The PDK used here is ASAP7 with modified .lib files: the timing, capacitance and power values were changed, while the .lef, .gds and wire RC files are unchanged. All results below are for the modified .lib, and differ from what the original PDK gives.

<file path="config.mk">
export PLATFORM = asap7
export DESIGN_NAME = dot_product_ctrl
export DESIGN_NICKNAME = d
export VERILOG_FILES = /design/src/rtl/dotp_pkg.sv /design/src/rtl/dotp_mac.sv /design/src/rtl/dot_product_ctrl.sv
export SDC_FILE = /design/constraint.sdc
export NUM_CORES = 1
export LEC_CHECK = 0
export BUFFER_PORTS_ARGS = -buffer_cell BUFx3_ASAP7_75t_R
export CORE_ASPECT_RATIO = 0.7
export CORE_UTILIZATION = 60
export CORNER = TC
export DETAILED_ROUTE_END_ITERATION = 12
export GPL_TIMING_DRIVEN = 0
export PLACE_DENSITY = 0.83
export SKIP_CTS_REPAIR_TIMING = 1
export SLEW_MARGIN = 25
export SYNTH_ARGS = -nofsm -noshare
export SYNTH_HDL_FRONTEND = slang
export SYNTH_SLANG_ARGS = --single-unit
export TC_NLDM_LIB_FILES = /design/modified/asap7sc7p5t_AO_RVT_TT_nldm_211120.lib /design/modified/asap7sc7p5t_INVBUF_RVT_TT_nldm_220122.lib /design/modified/asap7sc7p5t_OA_RVT_TT_nldm_211120.lib /design/modified/asap7sc7p5t_SIMPLE_RVT_TT_nldm_211120.lib /design/modified/asap7sc7p5t_SEQ_RVT_TT_nldm_220123.lib
</file>
<file path="constraint.sdc">
# times in ps, capacitances in fF
create_clock -name clk -period 780 [get_ports clk]
set_input_delay 0 -clock clk [delete_from_list [all_inputs] [get_ports clk]]
set_output_delay 0 -clock clk [all_outputs]
set_load 1 [all_outputs]
</file>
<file path="src/rtl/dotp_pkg.sv">
// Shared types and default widths for the dot-product sequencer.
// Optional build macro used by this slice: DOTP_SIGNED_EN (signed operands).
package dotp_pkg;

  localparam int DEF_DATA_WIDTH = 8;
  localparam int DEF_ADDR_WIDTH = 4;
  localparam int DEF_ACC_WIDTH  = 20;
  localparam int DEF_PROD_WIDTH = 2 * DEF_DATA_WIDTH;

  typedef enum logic [1:0] {
    IDLE  = 2'd0,
    READ  = 2'd1,
    DRAIN = 2'd2
  } state_t;

  function automatic int prod_width(input int data_width);
    return 2 * data_width;
  endfunction

endpackage

</file>
<file path="src/rtl/dotp_mac.sv">
// Registered multiply-accumulate with synchronous clear and a valid qualifier.
// DOTP_SIGNED_EN selects two's-complement operands with sign-extended products.
module dotp_mac
  import dotp_pkg::*;
#(
  parameter int DATA_WIDTH = DEF_DATA_WIDTH,
  parameter int ACC_WIDTH  = DEF_ACC_WIDTH
) (
  input  logic                  clk,
  input  logic                  rst_n,
  input  logic                  clear,
  input  logic                  valid,
  input  logic [DATA_WIDTH-1:0] a,
  input  logic [DATA_WIDTH-1:0] b,
  output logic [ACC_WIDTH-1:0]  acc,
  output logic [ACC_WIDTH-1:0]  sum
);

  localparam int PW = prod_width(DATA_WIDTH);

  logic [PW-1:0]        prod;
  logic [ACC_WIDTH-1:0] prod_ext;

`ifdef DOTP_SIGNED_EN
  // Operands widened to the product width first so the low PW bits are the exact signed product.
  assign prod     = PW'($signed(a)) * PW'($signed(b));
  assign prod_ext = ACC_WIDTH'($signed(prod));
`else
  assign prod     = PW'(a) * PW'(b);
  assign prod_ext = ACC_WIDTH'(prod);
`endif

  // sum is the value acc takes at the next edge; the controller snapshots it on completion.
  assign sum = valid ? acc + prod_ext : acc;

  always_ff @(posedge clk) begin
    if (!rst_n || clear) acc <= '0;
    else                 acc <= sum;
  end

endmodule

</file>
<file path="src/rtl/dot_product_ctrl.sv">
// Dot-product sequencer: streams lockstep reads from memories A and B and accumulates the pairs.
// Build option DOTP_SIGNED_EN (in dotp_mac) switches to signed element arithmetic.
module dot_product_ctrl
  import dotp_pkg::*;
#(
  parameter int DATA_WIDTH = DEF_DATA_WIDTH,
  parameter int ADDR_WIDTH = DEF_ADDR_WIDTH,
  parameter int ACC_WIDTH  = DEF_ACC_WIDTH
) (
  input  logic                  clk,
  input  logic                  rst_n,
  input  logic                  start,
  input  logic [ADDR_WIDTH-1:0] base_a,
  input  logic [ADDR_WIDTH-1:0] base_b,
  input  logic [ADDR_WIDTH:0]   length,
  output logic                  rd_en_a,
  output logic [ADDR_WIDTH-1:0] rd_addr_a,
  input  logic [DATA_WIDTH-1:0] rd_data_a,
  output logic                  rd_en_b,
  output logic [ADDR_WIDTH-1:0] rd_addr_b,
  input  logic [DATA_WIDTH-1:0] rd_data_b,
  output logic                  busy,
  output logic                  done,
  output logic [ACC_WIDTH-1:0]  result
);

  state_t                state, state_nx;
  logic [ADDR_WIDTH:0]   idx, len_q;
  logic [ADDR_WIDTH-1:0] ba_q, bb_q;
  logic [0:0]            vld_pipe;
  logic                  rd_en, accept;
  logic [ACC_WIDTH-1:0]  acc, sum;

  assign accept = (state == IDLE) && start;

  always_comb begin
    state_nx = state;
    rd_en    = 1'b0;
    case (state)
      IDLE:  if (start) state_nx = (length == '0) ? DRAIN : READ;
      READ: begin
        rd_en = 1'b1;
        if (idx == len_q - (ADDR_WIDTH+1)'(1)) state_nx = DRAIN;
      end
      // Memory latency is one cycle, so the last pair is in flight for exactly one DRAIN cycle.
      DRAIN: state_nx = IDLE;
      default: state_nx = IDLE;
    endcase
  end

  always_ff @(posedge clk) begin
    if (!rst_n) begin
      state    <= IDLE;
      idx      <= '0;
      len_q    <= '0;
      ba_q     <= '0;
      bb_q     <= '0;
      vld_pipe <= '0;
      done     <= 1'b0;
      result   <= '0;
    end else begin
      state    <= state_nx;
      vld_pipe <= rd_en;
      done     <= (state == DRAIN);
      if (accept) begin
        ba_q   <= base_a;
        bb_q   <= base_b;
        len_q  <= length;
        idx    <= '0;
        result <= '0;
      end else if (state == READ) begin
        idx <= idx + (ADDR_WIDTH+1)'(1);
      end
      if (state == DRAIN) result <= sum;
    end
  end

  assign rd_en_a   = rd_en;
  assign rd_en_b   = rd_en;
  assign rd_addr_a = ba_q + idx[ADDR_WIDTH-1:0];
  assign rd_addr_b = bb_q + idx[ADDR_WIDTH-1:0];
  assign busy      = (state != IDLE);

  dotp_mac #(
    .DATA_WIDTH(DATA_WIDTH),
    .ACC_WIDTH (ACC_WIDTH)
  ) u_mac (
    .clk  (clk),
    .rst_n(rst_n),
    .clear(accept),
    .valid(vld_pipe[0]),
    .a    (rd_data_a),
    .b    (rd_data_b),
    .acc  (acc),
    .sum  (sum)
  );

  // Registered accumulator is observable only through the completion snapshot.
  logic unused_acc;
  assign unused_acc = ^acc;

endmodule

</file>
<file path="asap7_excerpts/config.mk">
# Excerpt of asap7/config.mk
# The design's config.mk overrides what is set with ?=.
export DONT_USE_CELLS          = *x1p*_ASAP7* *xp*_ASAP7*
export DONT_USE_CELLS          += SDF* ICG*
export IO_PLACER_H             ?= M4
export IO_PLACER_V             ?= M5
export MIN_ROUTING_LAYER       ?= M2
export MIN_CLK_ROUTING_LAYER   ?= M4
export MAX_ROUTING_LAYER       ?= M7
</file>
<file path="asap7_excerpts/tech.lef">
# Excerpt of asap7/lef/asap7_tech_1x_201209.lef
LAYER M1
  TYPE ROUTING ;
  DIRECTION VERTICAL ;
  PITCH 0.036 ;
  WIDTH 0.018 ;
END M1
LAYER M2
  TYPE ROUTING ;
  DIRECTION HORIZONTAL ;
  WIDTH 0.018 ;
  PITCH 0.045 0.036 ;
END M2
LAYER M3
  TYPE ROUTING ;
  DIRECTION VERTICAL ;
  PITCH 0.036 ;
  WIDTH 0.018 ;
END M3
LAYER M4
  TYPE ROUTING ;
  DIRECTION HORIZONTAL ;
  PITCH 0.048 ;
  WIDTH 0.024 ;
END M4
LAYER M5
  TYPE ROUTING ;
  DIRECTION VERTICAL ;
  PITCH 0.048 ;
  WIDTH 0.024 ;
END M5
LAYER M6
  TYPE ROUTING ;
  DIRECTION HORIZONTAL ;
  PITCH 0.064 ;
  WIDTH 0.032 ;
END M6
LAYER M7
  TYPE ROUTING ;
  DIRECTION VERTICAL ;
  PITCH 0.064 ;
  WIDTH 0.032 ;
  TYPE ROUTING ;
  DIRECTION VERTICAL ;
END M7
# Excerpt of asap7/lef/asap7sc7p5t_28_R_1x_220121a.lef
SITE asap7sc7p5t
  CLASS CORE ;
  SIZE 0.054 BY 0.270 ;
END asap7sc7p5t
</file>
<file path="asap7_excerpts/setRC.tcl">
# Excerpt of asap7/setRC.tcl
# kohm/um and fF/um, for estimates until the routed wires are extracted.
set_layer_rc -layer M2 -resistance 4.62311E-02 -capacitance 1.84542E-01
set_layer_rc -layer M3 -resistance 3.63251E-02 -capacitance 1.53955E-01
set_layer_rc -layer M4 -resistance 2.03083E-02 -capacitance 1.89434E-01
set_layer_rc -layer M5 -resistance 1.93005E-02 -capacitance 1.71593E-01
set_layer_rc -layer M6 -resistance 1.18619E-02 -capacitance 1.76146E-01
set_layer_rc -layer M7 -resistance 1.25311E-02 -capacitance 1.47030E-01
set_wire_rc -signal -resistance 3.23151E-02 -capacitance 1.73323E-01
set_wire_rc -clock -resistance 5.13971E-02 -capacitance 1.44549E-01
</file>
<file path="asap7_excerpts/modified/cells.lib">
/* modified .lib: these are not the original PDK's values */
/* Excerpt of the modified library that the flow read. Cells: for some kinds of gate, the type with
   the most instances after synthesis. Some cells of the worst setup path after layout are included.
   Delay tables are given for some arcs of that path, cut to the rows and columns near its slews and
   loads. Where several tables fit an arc's edges, the slowest sets its delay; tables that set no
   delay on this path are left out. Further tables are examples, with their first few index points
   only. All files have the units and conditions of the first. Everything else is left out. */
/* /design/modified/asap7sc7p5t_AO_RVT_TT_nldm_211120.lib (modified) */
library (asap7sc7p5t_AO_RVT_TT_nldm_211120) {
  delay_model : table_lookup;
  capacitive_load_unit (1,ff);
  leakage_power_unit : "1pW";
  time_unit : "1ps";
  voltage_unit : "1V";
  input_threshold_pct_fall : 50;
  input_threshold_pct_rise : 50;
  nom_voltage : 0.7;
  output_threshold_pct_fall : 50;
  output_threshold_pct_rise : 50;
  slew_lower_threshold_pct_fall : 10;
  slew_lower_threshold_pct_rise : 10;
  slew_upper_threshold_pct_fall : 90;
  slew_upper_threshold_pct_rise : 90;
  lu_table_template (delay_template_7x7_x1) {
    variable_1 : input_net_transition;
    variable_2 : total_output_net_capacitance;
  }
  cell (AO21x1_ASAP7_75t_R) {
    area : 0.08748;
    leakage_power () {
      value : 87.3598;
    }
    pin (Y) {
      direction : output;
      function : "(A1 * A2) + (B)";
    }
    pin (A1) {
      direction : input;
      capacitance : 0.361416;
    }
    pin (A2) {
      direction : input;
      capacitance : 0.370513;
    }
    pin (B) {
      direction : input;
      capacitance : 0.370979;
    }
  }
  cell (AO32x1_ASAP7_75t_R) {
    area : 0.11664;
    pin (Y) {
      direction : output;
      function : "(A1 * A2 * A3) + (B1 * B2)";
      timing () {
        related_pin : "A3";
        timing_sense : positive_unate;
        timing_type : combinational;
        when : "(A1 * A2 * B1 * !B2)";
        cell_fall (delay_template_7x7_x1) {
          index_1 ("5, 10, 20, 40");
          index_2 ("0.72, 1.44");
          values ( \
            "23.8781, 26.6387", \
            "25.0034, 27.7541", \
            "27.1362, 29.8937", \
            "31.2655, 34.0249" \
          );
        }
      }
    }
    pin (A1) {
      direction : input;
      capacitance : 0.326559;
    }
    pin (A2) {
      direction : input;
      capacitance : 0.270967;
    }
    pin (A3) {
      direction : input;
      capacitance : 0.302463;
    }
    pin (B1) {
      direction : input;
      capacitance : 0.287983;
    }
    pin (B2) {
      direction : input;
      capacitance : 0.260736;
    }
  }
}
/* /design/modified/asap7sc7p5t_INVBUF_RVT_TT_nldm_220122.lib (modified) */
library (asap7sc7p5t_INVBUF_RVT_TT_nldm_211120) {
  lu_table_template (delay_template_7x7_x1) {
    variable_1 : input_net_transition;
    variable_2 : total_output_net_capacitance;
  }
  cell (BUFx2_ASAP7_75t_R) {
    area : 0.0729;
    leakage_power () {
      value : 98.2267;
    }
    pin (Y) {
      direction : output;
      function : "A";
    }
    pin (A) {
      direction : input;
      capacitance : 0.507565;
    }
  }
  cell (BUFx3_ASAP7_75t_R) {
    area : 0.08748;
    pin (Y) {
      direction : output;
      function : "A";
      timing () {
        related_pin : "A";
        timing_sense : positive_unate;
        timing_type : combinational;
        cell_fall (delay_template_7x7_x1) {
          index_1 ("5, 10");
          index_2 ("1.44, 2.88");
          values ( \
            "14.1436, 16.0367", \
            "15.583, 17.4814" \
          );
        }
      }
    }
    pin (A) {
      direction : input;
      capacitance : 0.59811;
    }
  }
  cell (INVx1_ASAP7_75t_R) {
    area : 0.04374;
    leakage_power () {
      value : 44.5082;
    }
    pin (Y) {
      direction : output;
      function : "!A";
      timing () {
        related_pin : "A";
        timing_sense : negative_unate;
        timing_type : combinational;
        cell_fall (delay_template_7x7_x1) {
          index_1 ("40, 80, 160");
          index_2 ("0.72, 1.44, 2.88");
          values ( \
            "11.2786, 15.1492, 20.8957", \
            "14.7539, 20.1602, 28.2171", \
            "19.1407, 26.5531, 37.7107" \
          );
        }
      }
    }
    pin (A) {
      direction : input;
      capacitance : 0.508341;
    }
  }
}
/* /design/modified/asap7sc7p5t_OA_RVT_TT_nldm_211120.lib (modified) */
library (asap7sc7p5t_OA_RVT_TT_nldm_211120) {
  lu_table_template (delay_template_7x7_x1) {
    variable_1 : input_net_transition;
    variable_2 : total_output_net_capacitance;
  }
  cell (OA211x2_ASAP7_75t_R) {
    area : 0.11664;
    leakage_power () {
      value : 193.304;
    }
    pin (Y) {
      direction : output;
      function : "(A1 * B * C) + (A2 * B * C)";
    }
    pin (A1) {
      direction : input;
      capacitance : 0.385593;
    }
    pin (A2) {
      direction : input;
      capacitance : 0.408357;
    }
    pin (B) {
      direction : input;
      capacitance : 0.311111;
    }
    pin (C) {
      direction : input;
      capacitance : 0.319519;
    }
  }
  cell (OA21x2_ASAP7_75t_R) {
    area : 0.10206;
    pin (Y) {
      direction : output;
      function : "(A1 * B) + (A2 * B)";
      timing () {
        related_pin : "A2";
        timing_sense : positive_unate;
        timing_type : combinational;
        cell_fall (delay_template_7x7_x1) {
          index_1 ("10, 20");
          index_2 ("1.44, 2.88, 5.76");
          values ( \
            "22.3504, 25.4338, 30.5298", \
            "25.1544, 28.2367, 33.3457" \
          );
        }
      }
    }
    pin (A1) {
      direction : input;
      capacitance : 0.4382;
    }
    pin (A2) {
      direction : input;
      capacitance : 0.462064;
    }
    pin (B) {
      direction : input;
      capacitance : 0.452397;
    }
  }
}
/* /design/modified/asap7sc7p5t_SIMPLE_RVT_TT_nldm_211120.lib (modified) */
library (asap7sc7p5t_SIMPLE_RVT_TT_nldm_211120) {
  lu_table_template (delay_template_7x7_x1) {
    variable_1 : input_net_transition;
    variable_2 : total_output_net_capacitance;
  }
  power_lut_template (power_template_7x7_x1) {
    variable_1 : input_transition_time;
    variable_2 : total_output_net_capacitance;
  }
  cell (AND2x2_ASAP7_75t_R) {
    area : 0.08748;
    leakage_power () {
      value : 167.76;
    }
    pin (Y) {
      direction : output;
      function : "(A * B)";
      timing () {
        related_pin : "A";
        timing_sense : positive_unate;
        timing_type : combinational;
        cell_rise (delay_template_7x7_x1) {
          index_1 ("5, 10");
          index_2 ("1.44, 2.88");
          values ( \
            "23.3497, 27.6554", \
            "24.8052, 29.0979" \
          );
        }
      }
    }
    pin (A) {
      direction : input;
      capacitance : 0.44466;
    }
    pin (B) {
      direction : input;
      capacitance : 0.484216;
    }
  }
  cell (FAx1_ASAP7_75t_R) {
    area : 0.20412;
    leakage_power () {
      value : 241.895;
    }
    pin (CON) {
      direction : output;
      function : "(!A * !B) + (!A * !CI) + (!B * !CI)";
      timing () {
        related_pin : "CI";
        timing_sense : negative_unate;
        timing_type : combinational;
        when : "(!A * B)";
        cell_rise (delay_template_7x7_x1) {
          index_1 ("10, 20");
          index_2 ("1.44, 2.88");
          values ( \
            "30.018, 43.2774", \
            "33.62, 46.8613" \
          );
        }
      }
      internal_power () {
        related_pin : "CI";
        when : "(!A * B)";
        rise_power (power_template_7x7_x1) {
          index_1 ("5, 10, 20");
          index_2 ("0.72, 1.44");
          values ( \
            "0.198019, 0.198788", \
            "0.196619, 0.197296", \
            "0.192345, 0.194398" \
          );
        }
      }
    }
    pin (SN) {
      direction : output;
      function : "(A * B * !CI) + (A * !B * CI) + (!A * B * CI) + (!A * !B * !CI)";
    }
    pin (A) {
      direction : input;
      capacitance : 1.60772;
    }
    pin (B) {
      direction : input;
      capacitance : 1.7571;
    }
    pin (CI) {
      direction : input;
      capacitance : 1.31512;
    }
  }
  cell (NAND2x1_ASAP7_75t_R) {
    area : 0.08748;
    leakage_power () {
      value : 68.4266;
    }
    pin (Y) {
      direction : output;
      function : "(!A) + (!B)";
      timing () {
        related_pin : "A";
        timing_sense : negative_unate;
        timing_type : combinational;
        cell_rise (delay_template_7x7_x1) {
          index_1 ("5, 10, 20");
          index_2 ("0.72, 1.44, 2.88");
          values ( \
            "8.50922, 10.9399, 15.6807", \
            "9.91585, 12.4263, 17.1513", \
            "12.9156, 15.3787, 20.1622" \
          );
        }
      }
    }
    pin (A) {
      direction : input;
      capacitance : 0.92087;
    }
    pin (B) {
      direction : input;
      capacitance : 0.921008;
    }
  }
  cell (NOR2x1_ASAP7_75t_R) {
    area : 0.08748;
    leakage_power () {
      value : 118.17;
    }
    pin (Y) {
      direction : output;
      function : "(!A * !B)";
      timing () {
        related_pin : "A";
        timing_sense : negative_unate;
        timing_type : combinational;
        cell_rise (delay_template_7x7_x1) {
          index_1 ("5, 10, 20");
          index_2 ("0.72, 1.44");
          values ( \
            "9.30614, 12.1194", \
            "10.8138, 13.6492", \
            "13.2076, 16.3627" \
          );
        }
      }
    }
    pin (A) {
      direction : input;
      capacitance : 0.901224;
    }
    pin (B) {
      direction : input;
      capacitance : 0.915462;
    }
  }
  cell (OR3x1_ASAP7_75t_R) {
    area : 0.08748;
    leakage_power () {
      value : 126.447;
    }
    pin (Y) {
      direction : output;
      function : "(A) + (B) + (C)";
      timing () {
        related_pin : "A";
        timing_sense : positive_unate;
        timing_type : combinational;
        cell_rise (delay_template_7x7_x1) {
          index_1 ("5, 10");
          index_2 ("0.72, 1.44, 2.88");
          values ( \
            "11.309, 13.9102, 18.8536", \
            "12.7333, 15.3297, 20.2808" \
          );
        }
      }
    }
    pin (A) {
      direction : input;
      capacitance : 0.490952;
    }
    pin (B) {
      direction : input;
      capacitance : 0.459041;
    }
    pin (C) {
      direction : input;
      capacitance : 0.459279;
    }
  }
  cell (XNOR2x2_ASAP7_75t_R) {
    area : 0.16038;
    leakage_power () {
      value : 324.056;
    }
    pin (Y) {
      direction : output;
      function : "(A * B) + (!A * !B)";
      internal_power () {
        related_pin : "B";
        when : "!A";
        rise_power (power_template_7x7_x1) {
          index_1 ("5, 10");
          index_2 ("1.44, 2.88, 5.76");
          values ( \
            "0.847165, 0.860725, 0.87405", \
            "0.840316, 0.853314, 0.86615" \
          );
        }
      }
    }
    pin (A) {
      direction : input;
      capacitance : 0.758671;
    }
    pin (B) {
      direction : input;
      capacitance : 0.733471;
    }
  }
  cell (XOR2x2_ASAP7_75t_R) {
    area : 0.16038;
    pin (Y) {
      direction : output;
      function : "(A * !B) + (!A * B)";
      timing () {
        related_pin : "A";
        timing_sense : negative_unate;
        timing_type : combinational;
        when : "B";
        cell_rise (delay_template_7x7_x1) {
          index_1 ("40, 80, 160");
          index_2 ("1.44, 2.88");
          values ( \
            "40.5461, 44.1959", \
            "47.7281, 51.3588", \
            "58.0625, 61.708" \
          );
        }
      }
    }
    pin (A) {
      direction : input;
      capacitance : 0.718253;
    }
    pin (B) {
      direction : input;
      capacitance : 0.758184;
    }
  }
}
/* /design/modified/asap7sc7p5t_SEQ_RVT_TT_nldm_220123.lib (modified) */
library (asap7sc7p5t_SEQ_RVT_TT_nldm_220123) {
  lu_table_template (delay_template_7x7) {
    variable_1 : input_net_transition;
    variable_2 : total_output_net_capacitance;
  }
  power_lut_template (passive_power_template_7x1) {
    variable_1 : input_transition_time;
  }
  cell (DFFHQNx1_ASAP7_75t_R) {
    area : 0.2916;
    leakage_power () {
      value : 236.629;
    }
    pin (QN) {
      direction : output;
      function : "IQN";
      timing () {
        related_pin : "CLK";
        timing_sense : non_unate;
        timing_type : rising_edge;
        cell_fall (delay_template_7x7) {
          index_1 ("5, 10, 20, 40");
          index_2 ("0.72, 1.44, 2.88");
          values ( \
            "40.8569, 45.5662, 53.0504", \
            "42.4218, 47.1299, 54.6148", \
            "45.366, 50.0755, 57.5589", \
            "50.4399, 55.142, 62.6239" \
          );
        }
      }
    }
    pin (CLK) {
      direction : input;
      capacitance : 0.455747;
      internal_power () {
        when : "(!D * !QN)";
        fall_power (passive_power_template_7x1) {
          index_1 ("5, 10, 20");
          values ( \
            "0.625482, 0.621741, 0.615312" \
          );
        }
      }
    }
    pin (D) {
      direction : input;
      capacitance : 0.536469;
    }
    ff (IQN,IQNN) {
      clocked_on : "CLK";
      next_state : "!D";
    }
  }
}
</file>
The following results are with the modified .lib, not the original.
Word-level counts from Yosys, hierarchy flattened:

Index checks and enable logic that the tools add are counted.

* bits of input ports: 32
* bits in registers: 62
* output and inout bits: 32
* logic and storage cells: 38

* reductions and logical operators: 9
* add/sub/neg operators: 5
* multipliers: 1
* equality and inequality tests: 5
* multiplexer cells: 8
* bitwise operators: 1

Operators with widths (number)
* two-way mux 20 bit: 3
* adder 20 x 16 -> 20 bit: 1
* multiplier 8 x 8 -> 16 bit: 1
* adder 4 bit: 2
* two-way mux 2 bit: 3
* adder 5 x 1 -> 5 bit, second input constant: 1
* equality test 5 bit: 1
* logical NOT 5 bit: 1
* subtractor 5 x 1 -> 5 bit, second input constant: 1
* != test 2 bit, second input constant: 2
* case mux 2 bit (2 select lines): 1
* nonzero test 2 bit: 2
* equality test 2 x 1 -> 1 bit, second input constant: 1
* equality test 2 bit, second input constant: 1
* logical NOT 2 bit: 1
* AND reduction 2 bit: 1
* OR reduction 2 bit: 1
* logical AND 1 bit: 1
* logical NOT 1 bit: 1
* logical OR 1 bit: 1
* two-way mux 1 bit: 1
* NOT 1 bit: 1

Depth between registers and ports, before layout:

* word-level depth: 4
* mapped depth: 20
* gate-level depth less buffers: 18

By module:

A second synthesis with hierarchy kept.

* cells, all modules: 756
* area total of the unflattened synthesis: 90.542 µm²

By module, submodules not included
* dotp_mac: times used 1, cells an instance 538, area each 61.659 µm², sequential area each 5.832 µm²
* dot_product_ctrl: times used 1, cells an instance 218, area each 28.883 µm², sequential area each 12.247 µm²

Worst setup path before layout:

Ideal clock, no wire load.

* path type: register -> register
* from: register u_mac.acc[5]
* to: register result[19]
* cell stages (with the launch flop): 18
* path buffers: 1
* arrival time: 589.6 ps
* period minus slack after synthesis: 593.9 ps
* required time: 775.7 ps
* setup time: 4.3 ps
* setup slack: 186.1 ps
* path through: DFFHQNx1 > FAx1 > FAx1 > XOR2x2 > FAx1 > INVx1 > FAx1 > INVx1 > FAx1 > MAJx2 > OAI21x1 > AO222x2 > OA21x2 > AO221x1 > OA21x2 > XNOR2x1 > AO32x1 > BUFx3

* longest elaborated chain between the ends: 3

Ends and longest elaborated chain
* start: declaration: line dotp_mac.sv:15 `output logic [ACC_WIDTH-1:0] acc,`
* start signal: assignment: line dotp_mac.sv:38 `else acc <= sum;`
* adder 20 x 16 -> 20 bit: line dotp_mac.sv:34 `assign sum = valid ? acc + prod_ext : acc;`
* two-way mux 20 bit: line dotp_mac.sv:34
* two-way mux 20 bit: line dot_product_ctrl.sv:74 `if (state == DRAIN) result <= sum;`
* end signal: assignment: line dot_product_ctrl.sv:74
* end: declaration: line dot_product_ctrl.sv:24 `output logic [ACC_WIDTH-1:0] result`

Every way passes these cells.
A chain may end at the register's enable or synchronous reset.

Final worst setup path:

Ends and elaborated chain as after synthesis.

The excerpt's cells in the synthesized netlist:

Instances and area
* INVx1: number 103, area 4.505 µm²
* AND2x2: number 65, area 5.686 µm²
* NAND2x1: number 65, area 5.686 µm²
* DFFHQNx1: number 62, area 18.079 µm²
* FAx1: number 52, area 10.614 µm²
* BUFx2: number 51, area 3.718 µm²
* XNOR2x2: number 46, area 7.377 µm²
* NOR2x1: number 23, area 2.012 µm²
* XOR2x2: number 20, area 3.208 µm²
* AO21x1: number 18, area 1.575 µm²
* OA211x2: number 17, area 1.983 µm²
* OA21x2: number 13, area 1.327 µm²
* OR3x1: number 10, area 0.875 µm²
* AO32x1: number 8, area 0.933 µm²
* BUFx3: number 1, area 0.087 µm²
* types not in the excerpt (21): number 81, area 9.973 µm²
* all cells: number 635, area 77.638 µm²

Cell delays on the worst setup path of the routed design:

With extracted wires. A load is pins plus wire; the timer also models wire resistance, so a delay can differ from the table's value at that load.

* path type: register -> register
* clock arrival at the launching flip-flop: 51.9 ps

Arc by arc
* DFFHQNx1: timing arc CLK -> QN, edges rise -> fall, input wire delay 0.0 ps, slew at the input 19.7 ps, load capacitance 2.47 fF, cell delay 55.2 ps, output arrival 107.1 ps
* FAx1: timing arc A -> CON, edges fall -> rise, input wire delay 0.3 ps, slew at the input 29.6 ps, load capacitance 1.70 fF, cell delay 39.8 ps, output arrival 147.2 ps
* FAx1: timing arc CON -> SN, edges rise -> fall, input wire delay 0.0 ps, slew at the input 57.9 ps, load capacitance 1.46 fF, cell delay 30.8 ps, output arrival 178.0 ps
* FAx1: timing arc CI -> SN, edges fall -> fall, input wire delay 0.1 ps, slew at the input 55.5 ps, load capacitance 1.87 fF, cell delay 85.4 ps, output arrival 263.6 ps
* XOR2x2: timing arc A -> Y, edges fall -> rise, input wire delay 0.1 ps, slew at the input 70.7 ps, load capacitance 1.88 fF, cell delay 47.1 ps, output arrival 310.8 ps
* FAx1: timing arc B -> CON, edges rise -> fall, input wire delay 0.2 ps, slew at the input 15.1 ps, load capacitance 1.57 fF, cell delay 27.7 ps, output arrival 338.7 ps
* FAx1: timing arc CON -> SN, edges fall -> rise, input wire delay 0.0 ps, slew at the input 45.7 ps, load capacitance 0.71 fF, cell delay 26.3 ps, output arrival 364.9 ps
* INVx1: timing arc A -> Y, edges rise -> fall, input wire delay 0.1 ps, slew at the input 43.8 ps, load capacitance 1.71 fF, cell delay 16.7 ps, output arrival 381.7 ps
* FAx1: timing arc A -> CON, edges fall -> rise, input wire delay 0.1 ps, slew at the input 18.9 ps, load capacitance 1.66 fF, cell delay 36.0 ps, output arrival 417.8 ps
* INVx1: timing arc A -> Y, edges rise -> fall, input wire delay 0.0 ps, slew at the input 57.1 ps, load capacitance 1.42 fF, cell delay 17.1 ps, output arrival 435.0 ps
* FAx1: timing arc CI -> CON, edges fall -> rise, input wire delay 0.1 ps, slew at the input 19.2 ps, load capacitance 1.88 fF, cell delay 37.3 ps, output arrival 472.4 ps
* MAJx2: timing arc C -> Y, edges rise -> rise, input wire delay 0.1 ps, slew at the input 60.5 ps, load capacitance 1.15 fF, cell delay 39.0 ps, output arrival 511.5 ps
* OAI21x1: timing arc A2 -> Y, edges rise -> fall, input wire delay 0.1 ps, slew at the input 15.6 ps, load capacitance 2.10 fF, cell delay 12.7 ps, output arrival 524.4 ps
* AO222x2: timing arc B1 -> Y, edges fall -> fall, input wire delay 0.4 ps, slew at the input 17.0 ps, load capacitance 1.61 fF, cell delay 35.8 ps, output arrival 560.5 ps
* OA21x2: timing arc A2 -> Y, edges fall -> fall, input wire delay 0.2 ps, slew at the input 13.0 ps, load capacitance 1.21 fF, cell delay 22.7 ps, output arrival 583.4 ps
* AO221x1: timing arc A2 -> Y, edges fall -> fall, input wire delay 0.1 ps, slew at the input 9.3 ps, load capacitance 1.18 fF, cell delay 26.2 ps, output arrival 609.7 ps
* OA21x2: timing arc A1 -> Y, edges fall -> fall, input wire delay 0.1 ps, slew at the input 12.3 ps, load capacitance 1.63 fF, cell delay 23.2 ps, output arrival 633.0 ps
* XNOR2x1: timing arc B -> Y, edges fall -> fall, input wire delay 0.2 ps, slew at the input 10.8 ps, load capacitance 0.93 fF, cell delay 19.3 ps, output arrival 652.5 ps
* AO32x1: timing arc A3 -> Y, edges fall -> fall, input wire delay 0.1 ps, slew at the input 12.5 ps, load capacitance 0.80 fF, cell delay 25.8 ps, output arrival 678.4 ps
* BUFx3: timing arc A -> Y, edges fall -> fall, input wire delay 0.1 ps, slew at the input 9.9 ps, load capacitance 0.59 fF, cell delay 14.4 ps, output arrival 693.0 ps

* arrival time: 693.0 ps
* required time: 830.4 ps
* setup slack: 137.5 ps

The following results are with the modified .lib, not the original.
==> impl_metrics.ini <==
[clock_tree]
clk_latency_ps = 53
numCtsBuffers = 9
h-tree-depth = 3
cts_root_buf = BUFx4
clkTransAtPathRegs_ps = 21
cts.sinks = 62
clk_path_buf_depth = 2
cts_tree = done

[placed_design]
dp_hpwl_um = 1180
gp_congestion = 0.589
port_buffers = 48
placed_area_um2 = 83.8
pre_cts_ws_ps = 141
dp_cells = 751

[global_route]
gr-total-overflow = 0
grt_pass1_vias = 5172
grt_pass1_wl_um = 2390
grt.total_usage_pct = 10.1
grt_max_degree = 14

[logic_synthesis]
synth_area_leaders = DFFHQNx1, FAx1, XNOR2x2
synth_seq_cells = 62
ys_types = 36
yosysWarnings = 1
syn_area_um2 = 77.6
synth_fp_nets = 719
synth_top_area_share_pct = 23.3
syn_inst = 635
yosysSeqAreaShare_pct = 23.3
syn-mean-instance-area_um2 = 0.122
synth_area_leader_cell = DFFHQNx1

[status]
status = finished, final reports clean

[die]
initial_core_util_pct = 62.4
num_rows = 34
die_area_um2 = 180
num_io_pins = 64
core_area_um2 = 124
dieWidth_um = 15.6
dieHeight_um = 11.5

[timing]
fmax_ghz = 1.56
slew_headroom_pct = 55.1
setup_viol = 0
holdWs_ps = 2.56
grt_setup_unrepaired = false
hold_viol = 0
tightestPinTransition_ps = 144
maxSlewViolCount = 0
finalSetupTns_ps = 0
finalClockSkew_ps = 3.25
post-route-min-period_ps = 643
final.period_utilization_pct = 82.4
worst_slack_ps = 137

[finish]
layout_commonest_cell = INVx1
area_delta_synth_final_pct = 14.0
n_antenna_cell = 0
multi_input_area_um2 = 50.8
finish.utilization_pct = 71.1
final_cell_mix = INVx1, BUFx2, NAND2x1, AND2x2, DFFHQNx1
nFillCells = 592
nets = 806
fin_area_um2 = 88.5
seq_area_um2 = 18.1
stdcell_count = 795
drive_gt1_share_pct = 46.4

[power]
power.total_uw = 485
leakagePower_nw = 78.5
p_per_area_nw_per_um2 = 5480
peakVddDrop_uv = 2390

[run]
max-cap-violations = 0

[drt]
postRouteWirelength_um = 1500
firstDrtPassIters = 4
viasPerCell = 6.87
ant_nets = 0
remaining_drc_errors = 0
vias = 5458
wl_per_cell_um = 1.89
drtIter0Drc = 109

[hold_path]
min_path_type = primary input to flip-flop

[worst_setup_path]
path_class = flip-flop to flip-flop
worstPathMaxFanout = 3
cp.required_ps = 830
cp.arrival_ps = 693
critPathCaptureType = flip-flop
crit_path_start_kind = flip-flop
where the power goes:
part / switching, mW / internal [mW] / total [mW]
clock network: 0.0402 / 0.0458 / 0.0860
logic: 0.101 / 0.186 / 0.287
registers: 0.00366 / 0.108 / 0.112
total: 0.145 / 0.340 / 0.485
area by class of cell:
cell class	instances	area share, %
Inverter	104	5.16
Clock inverter	6	1.47
Timing Repair Buffer	76	7.05
Clock buffer	10	1.53
Tap cell	68	2.24
Buffer	55	4.79
Multi-Input combinational cell	414	57.3
Sequential cell	62	20.4
cells in the mapped netlist (all sizes together):
cell type,n
OR2,8
OAI21,4
OAI22,11
OA21,13
AND3,16
AO222,1
AO221,1
OA222,1
DFFHQN,62
AND4,4
OA31,1
BUF,55
OA211,17
XNOR2,51
XOR2,20
OA33,1
AOI211,2
AO32,8
AOI21,1
NAND3,1
OA22,2
OR4,4
AND2,65
INV,104
FA,52
AND5,1
AO21,18
MAJ,13
NOR2,23
OR3,10
NAND2,65
critical path, stage by stage, from the launching register on:
cell and delay (ps):
DFFHQNx1 55, FAx1 71, FAx1 85, XOR2x2 47, FAx1 54, INVx1 17, FAx1 36, INVx1 17
FAx1 37, MAJx2 39, OAI21x1 13, AO222x2 36, OA21x2 23, AO221x1 26, OA21x2 23, XNOR2x1 19
AO32x1 26, BUFx3 14
sequential cells by signal, summed over array words and instances (netlist names):
name	cells
vld_pipe	1
len_q	5
done	1
bb_q	4
state	2
idx	5
ba_q	4
result	20
u_mac.acc	20
metal layers:
layer / wire, um / vias to the layer above / track usage (%)
M2: 563 / 2994 / 24.3
M3: 702 / 396 / 19.3
M1: - / 2013 / -
M6: 0 / 0 / 0
M7: 0 / - / 0
M4: 187 / 55 / 3.36
M5: 51 / 0 / 2.51
kinds of logic after synthesis:
logic type      count (synthesis)  share of synthesized area, %
compound gates                 81                          12.2
simple gates                  197                          22.5
buf+inv                       159                          11.3
fa+ha+maj                      65                          15.9
xor+xnor                       71                          14.8
flops                          62                          23.3
path summary, 6_finish.rpt:
check / start / end / slack, ps / depth (start not counted)
worst min-delay path: length[0] / state[0] / 3 / 5
worst min register to register: result[15] / result[15] / 45 / 1
worst max register to register: u_mac.acc[5] / result[19] / 137 / 17
worst max-delay path: u_mac.acc[5] / result[19] / 137 / 17
No activity file was read; power rests on OpenSTA's default activity.
